**config.mk**
```make
export PLATFORM = asap7
export DESIGN_NAME = dram_slot_arb
export DESIGN_NICKNAME = d
export VERILOG_FILES = /design/src/rtl/dram_arb_pkg.sv /design/src/rtl/dram_refresh_timer.sv /design/src/rtl/dram_slot_arb.sv
export SDC_FILE = /design/constraint.sdc
export NUM_CORES = 1
export LEC_CHECK = 0
export BUFFER_PORTS_ARGS = -buffer_cell BUFx4_ASAP7_75t_R
export CORE_ASPECT_RATIO = 2
export CORE_UTILIZATION = 46
export CORNER = BC
export DETAILED_ROUTE_END_ITERATION = 16
export PLACE_DENSITY = 0.78
export RECOVER_POWER = 100
export SLEW_MARGIN = 20
export SYNTH_ARGS = -nofsm -noshare
export SYNTH_HDL_FRONTEND = slang
export SYNTH_SLANG_ARGS = --single-unit
```
**constraint.sdc**
```tcl
# times in ps, capacitances in fF
create_clock -name clk -period 210 [get_ports clk]
set_clock_uncertainty 10 [all_clocks]
set_input_delay 21 -clock clk [delete_from_list [all_inputs] [get_ports clk]]
set_output_delay 21 -clock clk [all_outputs]
set_load 3 [all_outputs]
```
**src/rtl/dram_arb_pkg.sv**
```systemverilog
`default_nettype none
// ============================================================================
//  Module  : dram_arb_pkg
//  Purpose : Shared definitions for the fixed-slot DRAM arbiter: owner
//            encoding, video density codes, slot geometry, bus widths and
//            the video "due" decision used at every slot boundary.
//  Ports   : none (package)
//  Revision: 1.0  initial release
// ============================================================================
package dram_arb_pkg;

  // Slot owner, registered at the end of every slot for the next one.
  typedef enum logic [1:0] {
    OWN_IDLE = 2'd0,
    OWN_VID  = 2'd1,
    OWN_REF  = 2'd2,
    OWN_CPU  = 2'd3
  } owner_t;

  // Video density: how many slots of the fetch window go to video.
  localparam logic [1:0] VDENS_NONE = 2'b00;  // never
  localparam logic [1:0] VDENS_Q    = 2'b01;  // one slot in 4
  localparam logic [1:0] VDENS_H    = 2'b10;  // one slot in 2
  localparam logic [1:0] VDENS_F    = 2'b11;  // every slot

  // Slot geometry.
  localparam int SLOT_LEN = 4;
  localparam int PHASE_W  = $clog2(SLOT_LEN);
  localparam logic [PHASE_W-1:0] PHASE_FIRST = '0;
  localparam logic [PHASE_W-1:0] PHASE_LAST  = PHASE_W'(SLOT_LEN - 1);

  // Bus widths.
  localparam int ADDR_W = 21;
  localparam int DATA_W = 16;
  localparam int BSEL_W = 2;

  // Video is due in a slot when the window is open and the slot index
  // within the 4-slot video cycle matches the selected density.
  function automatic logic video_due(input logic       win,
                                     input logic [1:0] dens,
                                     input logic [1:0] slot);
    logic due;
    due = 1'b0;
    case (dens)
      VDENS_F:    due = 1'b1;
      VDENS_H:    due = ~slot[0];
      VDENS_Q:    due = (slot == 2'b00);
      VDENS_NONE: due = 1'b0;
    endcase
    return win & due;
  endfunction

endpackage
`default_nettype wire

```
**src/rtl/dram_refresh_timer.sv**
```systemverilog
`default_nettype none
// ============================================================================
//  Module  : dram_refresh_timer
//  Purpose : Free-running refresh interval counter with a single pending
//            refresh request flag.
//  Ports   : clk       in   clock
//            rst       in   synchronous active-high reset
//            ref_ack   in   refresh slot granted this clock, clears request
//            ref_pend  out  refresh request pending
//  Params  : REF_INTERVAL  clocks between refresh requests (8..4095)
//  Revision: 1.0  initial release
// ============================================================================
module dram_refresh_timer #(
  parameter int REF_INTERVAL = 440
) (
  input  logic clk,
  input  logic rst,
  input  logic ref_ack,
  output logic ref_pend
);

  localparam int CTR_W = 12;
  localparam logic [CTR_W-1:0] CTR_LAST = CTR_W'(REF_INTERVAL - 1);

  logic [CTR_W-1:0] refctr;
  logic             expire;

  assign expire = (refctr == CTR_LAST);

  always_ff @(posedge clk) begin
    if (rst) begin
      refctr   <= '0;
      ref_pend <= 1'b0;
    end else begin
      refctr <= expire ? '0 : refctr + 1'b1;
      // A fresh expiry outranks a simultaneous grant: that grant served the
      // previous interval, so the new interval still needs its own refresh.
      // A second expiry while already pending is simply absorbed.
      if (expire)
        ref_pend <= 1'b1;
      else if (ref_ack)
        ref_pend <= 1'b0;
    end
  end

endmodule
`default_nettype wire

```
**src/rtl/dram_slot_arb.sv**
```systemverilog
`default_nettype none
// ============================================================================
//  Module  : dram_slot_arb
//  Purpose : Fixed 4-clock slot DRAM arbiter between video fetch, refresh
//            and CPU (priority video > refresh > CPU > idle). The owner of
//            the next slot is decided in the last clock of the current one.
//  Ports   : clk, rst                      clock, sync active-high reset
//            vfetch_win, vdens, video_addr video fetch window/density/address
//            video_next, video_strobe      video address taken / data valid
//            cpu_req, cpu_rnw, cpu_addr,
//            cpu_wrdata, cpu_bsel          CPU request and payload
//            cpu_next, cpu_strobe          CPU accepted / read data valid
//            dram_req, dram_rnw, dram_addr,
//            dram_wrdata, dram_bsel        access slot to the DRAM controller
//            dram_refresh                  refresh slot to the DRAM controller
//  Params  : REF_INTERVAL  clocks between refresh requests (8..4095)
//  Revision: 1.0  initial release
// ============================================================================
module dram_slot_arb
  import dram_arb_pkg::*;
#(
  parameter int REF_INTERVAL = 440
) (
  input  logic              clk,
  input  logic              rst,
  // video fetch side
  input  logic              vfetch_win,
  input  logic [1:0]        vdens,
  input  logic [ADDR_W-1:0] video_addr,
  output logic              video_next,
  output logic              video_strobe,
  // CPU side
  input  logic              cpu_req,
  input  logic              cpu_rnw,
  input  logic [ADDR_W-1:0] cpu_addr,
  input  logic [DATA_W-1:0] cpu_wrdata,
  input  logic [BSEL_W-1:0] cpu_bsel,
  output logic              cpu_next,
  output logic              cpu_strobe,
  // DRAM controller side
  output logic              dram_req,
  output logic              dram_rnw,
  output logic [ADDR_W-1:0] dram_addr,
  output logic [DATA_W-1:0] dram_wrdata,
  output logic [BSEL_W-1:0] dram_bsel,
  output logic              dram_refresh
);

  logic [PHASE_W-1:0] phase;
  logic               slot_end;
  owner_t             owner;
  owner_t             owner_nxt;

  logic [1:0]         vslot;
  logic [1:0]         vslot_eff;
  logic               win_prev;
  logic               win_rise;
  logic               vid_due;

  logic               ref_pend;
  logic               ref_ack;

  // --------------------------------------------------------------------------
  // Refresh request source
  // --------------------------------------------------------------------------
  dram_refresh_timer #(
    .REF_INTERVAL (REF_INTERVAL)
  ) u_refresh_timer (
    .clk      (clk),
    .rst      (rst),
    .ref_ack  (ref_ack),
    .ref_pend (ref_pend)
  );

  // --------------------------------------------------------------------------
  // Slot phase and video slot counter
  // --------------------------------------------------------------------------
  assign slot_end = (phase == PHASE_LAST);

  // The first decision of a new window starts the video cycle at slot 0 so
  // that the opening slot of every line is always fetched.
  assign win_rise  = vfetch_win & ~win_prev;
  assign vslot_eff = win_rise ? 2'b00 : vslot;
  assign vid_due   = video_due(vfetch_win, vdens, vslot_eff);

  always_ff @(posedge clk) begin
    if (rst) begin
      phase    <= PHASE_FIRST;
      vslot    <= 2'b00;
      win_prev <= 1'b0;
    end else begin
      phase <= phase + 1'b1;
      if (slot_end) begin
        win_prev <= vfetch_win;
        if (vfetch_win)
          vslot <= vslot_eff + 2'd1;
      end
    end
  end

  // --------------------------------------------------------------------------
  // Owner FSM: state register
  // --------------------------------------------------------------------------
  always_ff @(posedge clk) begin
    if (rst)
      owner <= OWN_IDLE;
    else
      owner <= owner_nxt;
  end

  // --------------------------------------------------------------------------
  // Owner FSM: next-state logic (only changes at the slot boundary, so a
  // granted slot always runs to completion)
  // --------------------------------------------------------------------------
  always_comb begin
    owner_nxt = owner;
    if (slot_end) begin
      if (vid_due)
        owner_nxt = OWN_VID;
      else if (ref_pend)
        owner_nxt = OWN_REF;
      else if (cpu_req)
        owner_nxt = OWN_CPU;
      else
        owner_nxt = OWN_IDLE;
    end
  end

  assign ref_ack = slot_end & (owner_nxt == OWN_REF);

  // --------------------------------------------------------------------------
  // Access payload, captured at the decision and held for the whole slot.
  // Refresh and idle slots keep the previous payload on the bus.
  // --------------------------------------------------------------------------
  always_ff @(posedge clk) begin
    if (rst) begin
      dram_rnw    <= 1'b0;
      dram_addr   <= '0;
      dram_wrdata <= '0;
      dram_bsel   <= '0;
    end else if (slot_end) begin
      case (owner_nxt)
        OWN_VID: begin
          dram_rnw  <= 1'b1;
          dram_addr <= video_addr;
          dram_bsel <= 2'b11;
        end
        OWN_CPU: begin
          dram_rnw    <= cpu_rnw;
          dram_addr   <= cpu_addr;
          dram_wrdata <= cpu_wrdata;
          dram_bsel   <= cpu_bsel;
        end
        default: ;
      endcase
    end
  end

  // --------------------------------------------------------------------------
  // Owner FSM: output logic. Everything is decoded from registered state,
  // so a reset clears all strobes on the following clock.
  // --------------------------------------------------------------------------
  always_comb begin
    dram_req     = 1'b0;
    dram_refresh = 1'b0;
    video_next   = 1'b0;
    video_strobe = 1'b0;
    cpu_next     = 1'b0;
    cpu_strobe   = 1'b0;
    case (owner)
      OWN_VID: begin
        dram_req     = 1'b1;
        video_next   = (phase == PHASE_FIRST);
        video_strobe = slot_end;
      end
      OWN_CPU: begin
        dram_req   = 1'b1;
        cpu_next   = (phase == PHASE_FIRST);
        cpu_strobe = slot_end & dram_rnw;
      end
      OWN_REF: begin
        dram_refresh = 1'b1;
      end
      default: ;
    endcase
  end

endmodule
`default_nettype wire

```
==> results_dict.tcl, run 1 <==
set metrics [dict create \
    status "completed" \
    postLayoutCoreUtil_pct 74.72 \
    ys_seq_area_share_pct 43.65 \
    nets 598 \
    hp-class "in -> reg" \
    p_leak_uw 0.04094 \
    syn_inst 304 \
    reg2reg_to "dram_addr[15]" \
    clkSlewWorstSetupHoldPaths_ps 14 \
    crit_path_max_fanout 22 \
    syn-num-nets 371 \
    grt_pass1_wl_um 1718 \
    clock.fmax_mhz 4928 \
    rsz0062_at_grt "false" \
    netlist_area_um2 40.08 \
    dp_cells 511 \
    grt_util_all_layers_pct 10.43 \
    crit_type "reg -> reg" \
    io_buffers 112 \
    cts_buffers 9 \
    dr_total_vias 3702 \
    vdd_drop_max_uv 3779 \
    tightest_slew_ps 105.6 \
    drive_above_1_share_pct 55.45 \
    place_congestion 0.5173 \
    syn_area_per_cell_um2 0.1318 \
    fp-row-count 48 \
    clkSinkCount 60 \
    crit_required_ps 236 \
    path_cells "NOR3x1 -> OR3x2 -> NAND2x1 -> BUFx3 -> OAI22x1 -> AOI21x1" \
    m4_wirelength_um 80 \
    reg2reg_from "win_prev" \
    worst-r2r-cell-count 6 \
    drc_errors 0 \
    hold_violations 0 \
    clk_path_buf_depth 2 \
    grt_max_degree 26 \
    place.detailed.hpwl_um 708.4 \
    ctsRootBufferMaster "BUFx4" \
    min_period_over_period_pct 96.63 \
    die_h_um 15.20 \
    top_layer_used "M5" \
    num_antenna_cells 0 \
    design_power_total_uw 936.9 \
    cts_tree "built" \
    cp.arrival_ps 229 \
    endpoint_kind "register" \
    ant_nets 0 \
    whs_path_depth 3 \
    htreeDepth 3 \
    synth.distinct_cells 27 \
    layout_min_cycle_time_ps 202.9 \
    grt-ovfl-total 0 \
    critPathLaunchType "register" \
    worst_hold_slack_ps 3.148 \
    routedLengthm2_um 339 \
    placed_cell_area_um2 54.51 \
    power_density_mw_per_mm2 14810 \
    initial_core_util_pct 47.33 \
    drtPass1Iterations 3 \
    die-area_um2 130.7 \
    drt_iter0_markers 49 \
    slew_viol_final 0 \
    slowest_delay_ps 50 \
    m3_length_um 566 \
    clock_latency_ps 45 \
    slew_headroom_pct 67.02 \
    finalNonFillerCells 628 \
    wl_um 1058 \
    rrSetupSlack_ps 7 \
    crit_path_start "win_prev" \
    setup_viol 0 \
    die_w_um 8.600 \
    routedWlPerCell_um 1.685 \
    design_area_um2 63.28 \
    crit_end "dram_addr[15]" \
    yosysWarnings 1 \
    grt_pass1_vias 3830 \
    ios 113 \
    vias_per_cell 5.895 \
    cap_violations 0 \
    cpMaxStageDelayCell "DFFHQNx1" \
    synth-seq-cells 60 \
    area_growth_pct 57.88 \
    coreArea_um2 84.68 \
]
-- logic make-up after synthesis --
kind of cell / synth area share [%]
and+or+nand+nor: 13.57
xor gates and xnor gates: 1.200
AOI/OAI and AO/OA: 32.45
DFF: 43.65
buffers and inverters: 9.131
-- stage by stage --
stage               TNS [ps]  worst slack, ps
floorplan                  0            1.857
global placement           0            1.259
detailed placement   -0.7968          -0.3912
CTS                        0            1.441
global route               0            2.228
finish                     0            7.080
-- cell type report --
cell class                 count  area (µm²)
tap                           96       2.799
inverter                      47       2.056
clock buffer                  12       1.181
multi-input combinational    178       18.94
fill                         394       21.40
sequential                    60       17.51
timing repair buffer         235       20.79
-- cell usage after synthesis --
cell,instances,area (µm²)
AO21x1,40,3.499
OR3x1,4,0.3499
NOR2x1,6,0.5249
OA21x2,10,1.021
OR5x1,2,0.2333
AO32x1,1,0.1166
AND3x1,10,0.8748
OR2x6,1,0.1750
NAND2x1,14,1.225
OAI22x1,21,3.062
OR4x1,1,0.1021
AND5x1,1,0.1166
AND4x1,3,0.3062
NOR3x1,1,0.1604
AND2x4,1,0.1458
OR2x2,8,0.6998
DFFHQNx1,60,17.50
AOI21x1,25,2.916
AND2x2,6,0.5249
INVx1,47,2.056
BUFx6f,2,0.2916
AOI211x1,1,0.1750
BUFx3,5,0.4374
BUFx2,12,0.8748
OA211x2,17,1.983
OAI21x1,2,0.2333
XOR2x2,3,0.4811
-- per-layer routing --
metal	GRT usage, %	vias up
M1	-	1489
M2	18.26	1935
M3	23.37	211
M4	3.546	67
M5	5.406	0
M6	0	0
M7	0	-
-- flip-flops by register name (all words and copies together), names as in the netlist, 2 cells and up --
| name | count |
|---|---|
| dram_addr | 21 |
| vslot | 2 |
| dram_bsel | 2 |
| owner | 2 |
| phase | 2 |
| u_refresh_timer.refctr | 12 |
| dram_wrdata | 16 |
-- cells in the final DEF (no fill, tap or decap), types with 2 or more instances in the layout --
cell type	netlist	final
OR2x2	8	8
AND3x1	10	10
AND4x1	3	3
BUFx2	12	110
BUFx4	0	121
OA21x2	10	10
BUFx3	5	12
XOR2x2	3	3
BUFx6f	2	3
DFFHQNx1	60	59
AOI21x1	25	25
OR3x1	4	3
NOR2x1	6	6
AND2x2	6	6
OAI21x1	2	2
AO21x1	40	40
OA211x2	17	17
OR5x1	2	2
INVx1	47	47
NAND2x1	14	14
OAI22x1	21	21
-- critical path: cells and delay by family (launching register included) --
| kind | cells | cell delay (ps) |
|---|---|---|
| flip-flops | 1 | 50 |
| AND/OR/NAND/NOR | 3 | 60 |
| buffers and inverters | 1 | 36 |
| AO/OA/AOI/OAI | 2 | 27 |
-- what timing repair did --
item,4_1_cts,5_1_grt
endpoints found under the hold margin,42,0
setup buffers,0,1
hold buffers,104,0
resized for setup,1,2
endpoints found under the setup margin,1,10
-- power by group --
| group | total, µW | leakage, µW | internal [µW] | switching [µW] |
|---|---|---|---|---|
| clock | 263 | 0.000859 | 125 | 137 |
| sequential | 462 | 0.00989 | 454 | 8.52 |
| combinational | 212 | 0.0302 | 127 | 85.1 |
-- how the worst min path moves through the flow --
stage | from | end | slack, ps
final | cpu_wrdata[10] | dram_wrdata[10] | 3
after global routing | cpu_wrdata[4] | dram_wrdata[4] | 0.3
after CTS | cpu_wrdata[2] | dram_wrdata[2] | 1
after detailed placement | video_addr[2] | dram_addr[2] | 34
after global placement | video_addr[0] | dram_addr[0] | 33
after floorplan | video_addr[14] | dram_addr[14] | 16
Power figures use the tool's default switching activity.
==> run 2: changes to the inputs <==
Settings changed: CTS_BUF_LIST set to BUFx8_ASAP7_75t_R BUFx16f_ASAP7_75t_R.
==> results_dict.tcl, run 2 (synthesis gave the netlist of run 1 again) <==
set metrics [dict create \
    hp-class "in -> reg" \
    clk_path_buf_depth 2 \
    crit_path_max_fanout 11 \
    regMostFlops "dram_addr" \
    die_w_um 8.600 \
    die-area_um2 130.7 \
    initial_core_util_pct 47.33 \
    postCtsSetupBuffers 0 \
    wl_um 968 \
    ctsRootBufferMaster "BUFx8" \
    worst_hold_slack_ps 4.437 \
    clock_latency_ps 39 \
    fp-row-count 48 \
    area_growth_pct 51.04 \
    num_antenna_cells 0 \
    postLayoutSetupSlackWorst_ps 6.915 \
    layout_common_cells "BUFx4 (112), BUFx2 (64), DFFHQNx1 (60)" \
    htreeDepth 3 \
    grt_pass1_wl_um 1573 \
    power_density_mw_per_mm2 16780 \
    cts_tree "built" \
    status "completed" \
    routedLengthm2_um 312 \
    crit_required_ps 230 \
    cp.arrival_ps 223 \
    cts_buffers 9 \
    crit_type "reg -> reg" \
    nets 552 \
    vdd_drop_max_uv 3561 \
    rsz0062_at_grt "false" \
    slew_viol_final 0 \
    drtPass1Iterations 4 \
    grt_pass1_vias 3572 \
    grt_max_degree 26 \
    endpoint_kind "register" \
    tightest_slew_ps 105.9 \
    dr_total_vias 3362 \
    cap_violations 0 \
    grt-ovfl-total 0 \
    place.detailed.hpwl_um 708.4 \
    critPathLaunchType "register" \
    slew_headroom_pct 66.91 \
    drc_errors 0 \
    setup_viol 0 \
    place_congestion 0.5173 \
    hold_violations 0 \
    min_period_over_period_pct 96.71 \
    clkSinkCount 60 \
    io_buffers 112 \
    power.internal_uw 784.4 \
    grt_util_all_layers_pct 9.475 \
    clkSlewWorstSetupHoldPaths_ps 10 \
    clock.fmax_mhz 4924 \
    coreArea_um2 84.68 \
    ant_nets 0 \
    design_area_um2 60.54 \
    pwr-share-clk_pct 35.4 \
    drive_above_1_share_pct 50.62 \
    largest_register_ffs 21 \
    seqPwrFrac_pct 45.8 \
    layout_min_cycle_time_ps 203.1 \
    ios 113 \
    netSwitchingPower_uw 231.4 \
    die_h_um 15.20 \
    power_frac_comb_pct 18.8 \
    swShare_pct 22.78 \
    m3_length_um 517 \
    p_leak_uw 0.03950 \
    placed_cell_area_um2 54.51 \
    m4_wirelength_um 70 \
    drt_iter0_markers 73 \
    vias_per_cell 5.777 \
    routedWlPerCell_um 1.663 \
    dp_worst_setup_slack_ps -0.3912 \
    final_common_cell "BUFx4" \
    biggestRegsByFlops "dram_addr: 21 flops, dram_wrdata: 16 flops, u_refresh_timer.refctr: 12 flops" \
]
==> run 2: changes by cell type in the layout (fill, tap and decap cells not counted) <==
cell | previous run | this run
BUFx2 | 110 | 64
DFFHQNx1 | 59 | 60
INVx1 | 47 | 49
BUFx4f | 1 | 0
BUFx4 | 121 | 112
BUFx8 | 0 | 10
BUFx3 | 12 | 10
DFFHQNx2 | 1 | 0
==> run 2: final timing paths <==
path	to	slack, ps	startpoint	cells past startpoint
worst min register to register	dram_addr[13]	35	dram_addr[13]	2
worst max-delay path	dram_wrdata[7]	7	win_prev	5
worst min-delay path	dram_bsel[0]	4	cpu_bsel[0]	3
worst max register to register	dram_wrdata[7]	7	win_prev	5
==> run 2: cell type report <==
cell class | instances | area (µm²)
inverter | 47 | 2.056
tap | 96 | 2.799
clock buffer | 10 | 1.750
sequential | 60 | 17.50
multi-input combinational | 178 | 18.94
timing repair buffer | 189 | 17.41
fill | 423 | 24.14
clock inverter | 2 | 0.08748
==> run 2: repair_timing <==
action | 4_1_cts | 5_1_grt
hold endpoints to repair | 38 | 0
setup endpoints to repair | 0 | 9
gates resized for setup | 0 | 2
hold buffers | 59 | 0
==> run 2: worst max-delay path, cell delays in order, from the launching register on <==
cell and delay, ps:
DFFHQNx1 49, NOR3x1 12, OR3x2 35, NAND2x1 34, BUFx2 30, OA211x2 22
==> run 2: power groups by stage <==
stage,combinational (µW),clock (µW),sequential (µW)
floorplan,85.9,0,478
global placement,167,0,477
detailed placement,168,0,477
CTS,193,364,465
global route,198,376,465
finish,191,360,465
==> run 2: metal layers <==
layer  up-vias  GRT usage, %  part of all wire [%]
M1        1397             -                     -
M2        1716         16.50                    32
M3         181         21.19                    53
M4          68         3.053                   7.2
M5           0         5.244                   6.8
M6           0             0                     0
M7           -             0                     0
==> run 2: stage by stage <==
| stage | utilization [%] | power, µW | std cells | TNS (ps) |
|---|---|---|---|---|
| final | 71.49 | 1016 | 582 | 0 |
| after global routing | 71.49 | 1040 | 582 | 0 |
| after CTS | 71.63 | 1022 | 582 | 0 |
| after detailed placement | 64.38 | 644.6 | 511 | -0.7968 |
| after global placement | 64.38 | 643.1 | 511 | 0 |
| after floorplan | - | 563.9 | 304 | 0 |
==> run 3: changes to the inputs <==
Settings changed: PLACE_DENSITY 0.78 to 0.77, SYNTH_HIERARCHICAL set to 1, SYNTH_MINIMUM_KEEP_SIZE set to 0.
==> results_dict.tcl, run 3 <==
set metrics [dict create \
    die_w_um 8.702 \
    fp-row-count 49 \
    area_growth_pct 48.04 \
    p_leak_uw 0.03980 \
    regMostFlops "dram_addr" \
    postLayoutSetupSlackWorst_ps 6.131 \
    status "completed" \
    initial_core_util_pct 47.04 \
    io_buffers 112 \
    critPathTopFamily "simple AND/OR/NAND/NOR gates" \
    ys.flop_type "DFFHQNx1" \
    dp_worst_setup_slack_ps 8.396 \
    n_fill_cell 433 \
    biggestRegsByFlops "dram_addr: 21 flops, dram_wrdata: 16 flops, u_refresh_timer/refctr: 12 flops" \
    synth_common_cells "DFFHQNx1 (60), INVx1 (50), AO21x1 (40)" \
    seqCellArea_um2 17.50 \
    vias_per_cell 5.867 \
    slew_viol_final 0 \
    netSwitchingPower_uw 244.9 \
    crit_required_ps 179 \
    place_congestion 0.5365 \
    dr_total_vias 3473 \
    place.detailed.hpwl_um 683.3 \
    hold_violations 0 \
    seqPwrFrac_pct 45.9 \
    htreeDepth 3 \
    layout_common_cells "BUFx4 (111), BUFx2 (64), DFFHQNx1 (60)" \
    power_density_mw_per_mm2 16590 \
    netlist.area_leader.share_pct 42.33 \
    fin_tns_setup_ps 0 \
    reg2reg_from "win_prev" \
    setup_viol 0 \
    synth.most_common_cell "DFFHQNx1" \
    whs_path_depth 3 \
    syn_area_per_cell_um2 0.1333 \
    drive_above_1_share_pct 51.01 \
    postLayoutCoreUtil_pct 69.64 \
    pwr-share-clk_pct 35.4 \
    synth_area_leader_cell "DFFHQNx1" \
    vdd_drop_max_uv 4335 \
    min_to "dram_bsel[1]" \
    ys_seq_area_share_pct 42.33 \
    endpoint_kind "primary output" \
    tightest_slew_ps 101.5 \
    worst-r2r-cell-count 7 \
    grt_pass1_wl_um 1576 \
    ios 113 \
    cts_tree "built" \
    swShare_pct 24.13 \
    power_frac_comb_pct 18.7 \
    clkSlewWorstSetupHoldPaths_ps 10 \
    clock_latency_ps 39 \
    num_antenna_cells 0 \
    clk_path_buf_depth 2 \
    worst-path-buf-inv 2 \
    min_period_over_period_pct 97.08 \
    multi_input_area_um2 19.27 \
    slew_headroom_pct 68.27 \
    routedWlPerCell_um 1.593 \
    die-area_um2 134.0 \
    drtPass1Iterations 3 \
    async_flop_share_pct 0 \
    clock.fmax_mhz 4905 \
    postCtsSetupBuffers 0 \
    ant_nets 0 \
    grt_max_degree 28 \
    hp-start "cpu_bsel[1]" \
    final_common_cell "BUFx4" \
    crit_path_max_fanout 6 \
    ctsRootBufferMaster "BUFx8" \
    synth_area_leaders "DFFHQNx1 (42%), AO21x1 (8.5%), OAI22x1 (7.4%)" \
    critPathLaunchType "register" \
    grt-ovfl-total 0 \
    syn_inst 310 \
    reg2reg_to "dram_addr[11]" \
    rrSetupSlack_ps 7 \
    wl_um 943 \
    drt_iter0_markers 50 \
    cp.arrival_ps 173 \
    crit_path_start "phase[0]" \
    power.internal_uw 770.1 \
    syn-num-nets 377 \
    cts_buffers 9 \
    synth-seq-cells 60 \
    drc_errors 0 \
    clkSinkCount 60 \
    synth.distinct_cells 31 \
    yosysWarnings 33 \
    die_h_um 15.40 \
    nets 556 \
    largest_register_ffs 21 \
    crit_type "reg -> out" \
    hp-class "in -> reg" \
    grt_pass1_vias 3506 \
    cpMaxStageDelayCell "DFFHQNx1" \
    coreArea_um2 87.87 \
    rsz0062_at_grt "false" \
    grt_util_all_layers_pct 8.974 \
    netlist_area_um2 41.33 \
    layout_min_cycle_time_ps 203.9 \
    path_cells "OR2x2 -> OR4x1 -> INVx1 -> BUFx4" \
    slowest_delay_ps 53 \
    cap_violations 0 \
]
==> run 3: cell type report <==
| cell class | count | area share (%) |
|---|---|---|
| repair buffers | 189 | 28.52 |
| clock buffers | 9 | 2.573 |
| flip-flops and latches | 60 | 28.59 |
| inverters | 50 | 3.574 |
| multi-input cells | 179 | 31.50 |
| well taps | 98 | 4.670 |
| clock inverters | 7 | 0.5718 |
==> run 3: logic make-up (layout without fill, tap and decap cells) <==
group                  Yosys count  in the layout  share of synthesized area, %
AO/OA/AOI/OAI                  118            118                         31.82
buffers and inverters           71            255                         11.08
flip-flops                      60             60                         42.33
AND/OR/NAND/NOR                 57             57                         13.23
XOR/XNOR                         4              4                         1.552
==> run 3: worst min-delay path, cell delays in order <==
cell	delay [ps]
BUFx4	15
OA21x2	16
OA21x2	11
==> run 3: power groups by stage <==
stage	combinational, µW	clock (µW)	sequential (µW)
5_1_grt	197	380	466
6_report	190	359	465
4_1_cts	191	365	466
3_3_place_gp	164	0	478
3_5_place_dp	165	0	478
2_1_floorplan	86.7	0	478
==> run 3: worst max-delay path by stage <==
stage	to	cells after the start
2_1_floorplan	u_refresh_timer/ref_pend	8
4_1_cts	dram_addr[12]	7
6_report	cpu_strobe	4
3_3_place_gp	dram_wrdata[3]	6
3_5_place_dp	dram_addr[15]	6
5_1_grt	cpu_strobe	4
==> run 3: timing repair <==
action	4_1_cts	5_1_grt
hold buffers	61	0
resized for setup	0	2
setup endpoints to repair	0	9
endpoints found under the hold margin	39	0
==> run 3: per-stage QoR <==
| stage | area (µm²) | power [µW] | instances | hold WS (ps) |
|---|---|---|---|---|
| after global placement | 54.86 | 641.6 | 515 | 33.34 |
| after CTS | 61.24 | 1021 | 592 | 1.899 |
| after global routing | 61.19 | 1043 | 592 | 1.935 |
| final | 61.19 | 1015 | 592 | 3.093 |
| after detailed placement | 54.86 | 642.9 | 515 | 33.74 |
| after floorplan | 41.33 | 565.0 | 310 | 15.57 |
==> run 3: metal layers <==
| layer | vias up | track usage [%] | routed length [µm] |
|---|---|---|---|
| M7 | - | 0 | 0 |
| M6 | 0 | 0 | 0 |
| M5 | 0 | 4.865 | 67 |
| M4 | 61 | 3.625 | 85 |
| M3 | 191 | 18.10 | 467 |
| M2 | 1800 | 17.32 | 323 |
| M1 | 1421 | - | - |
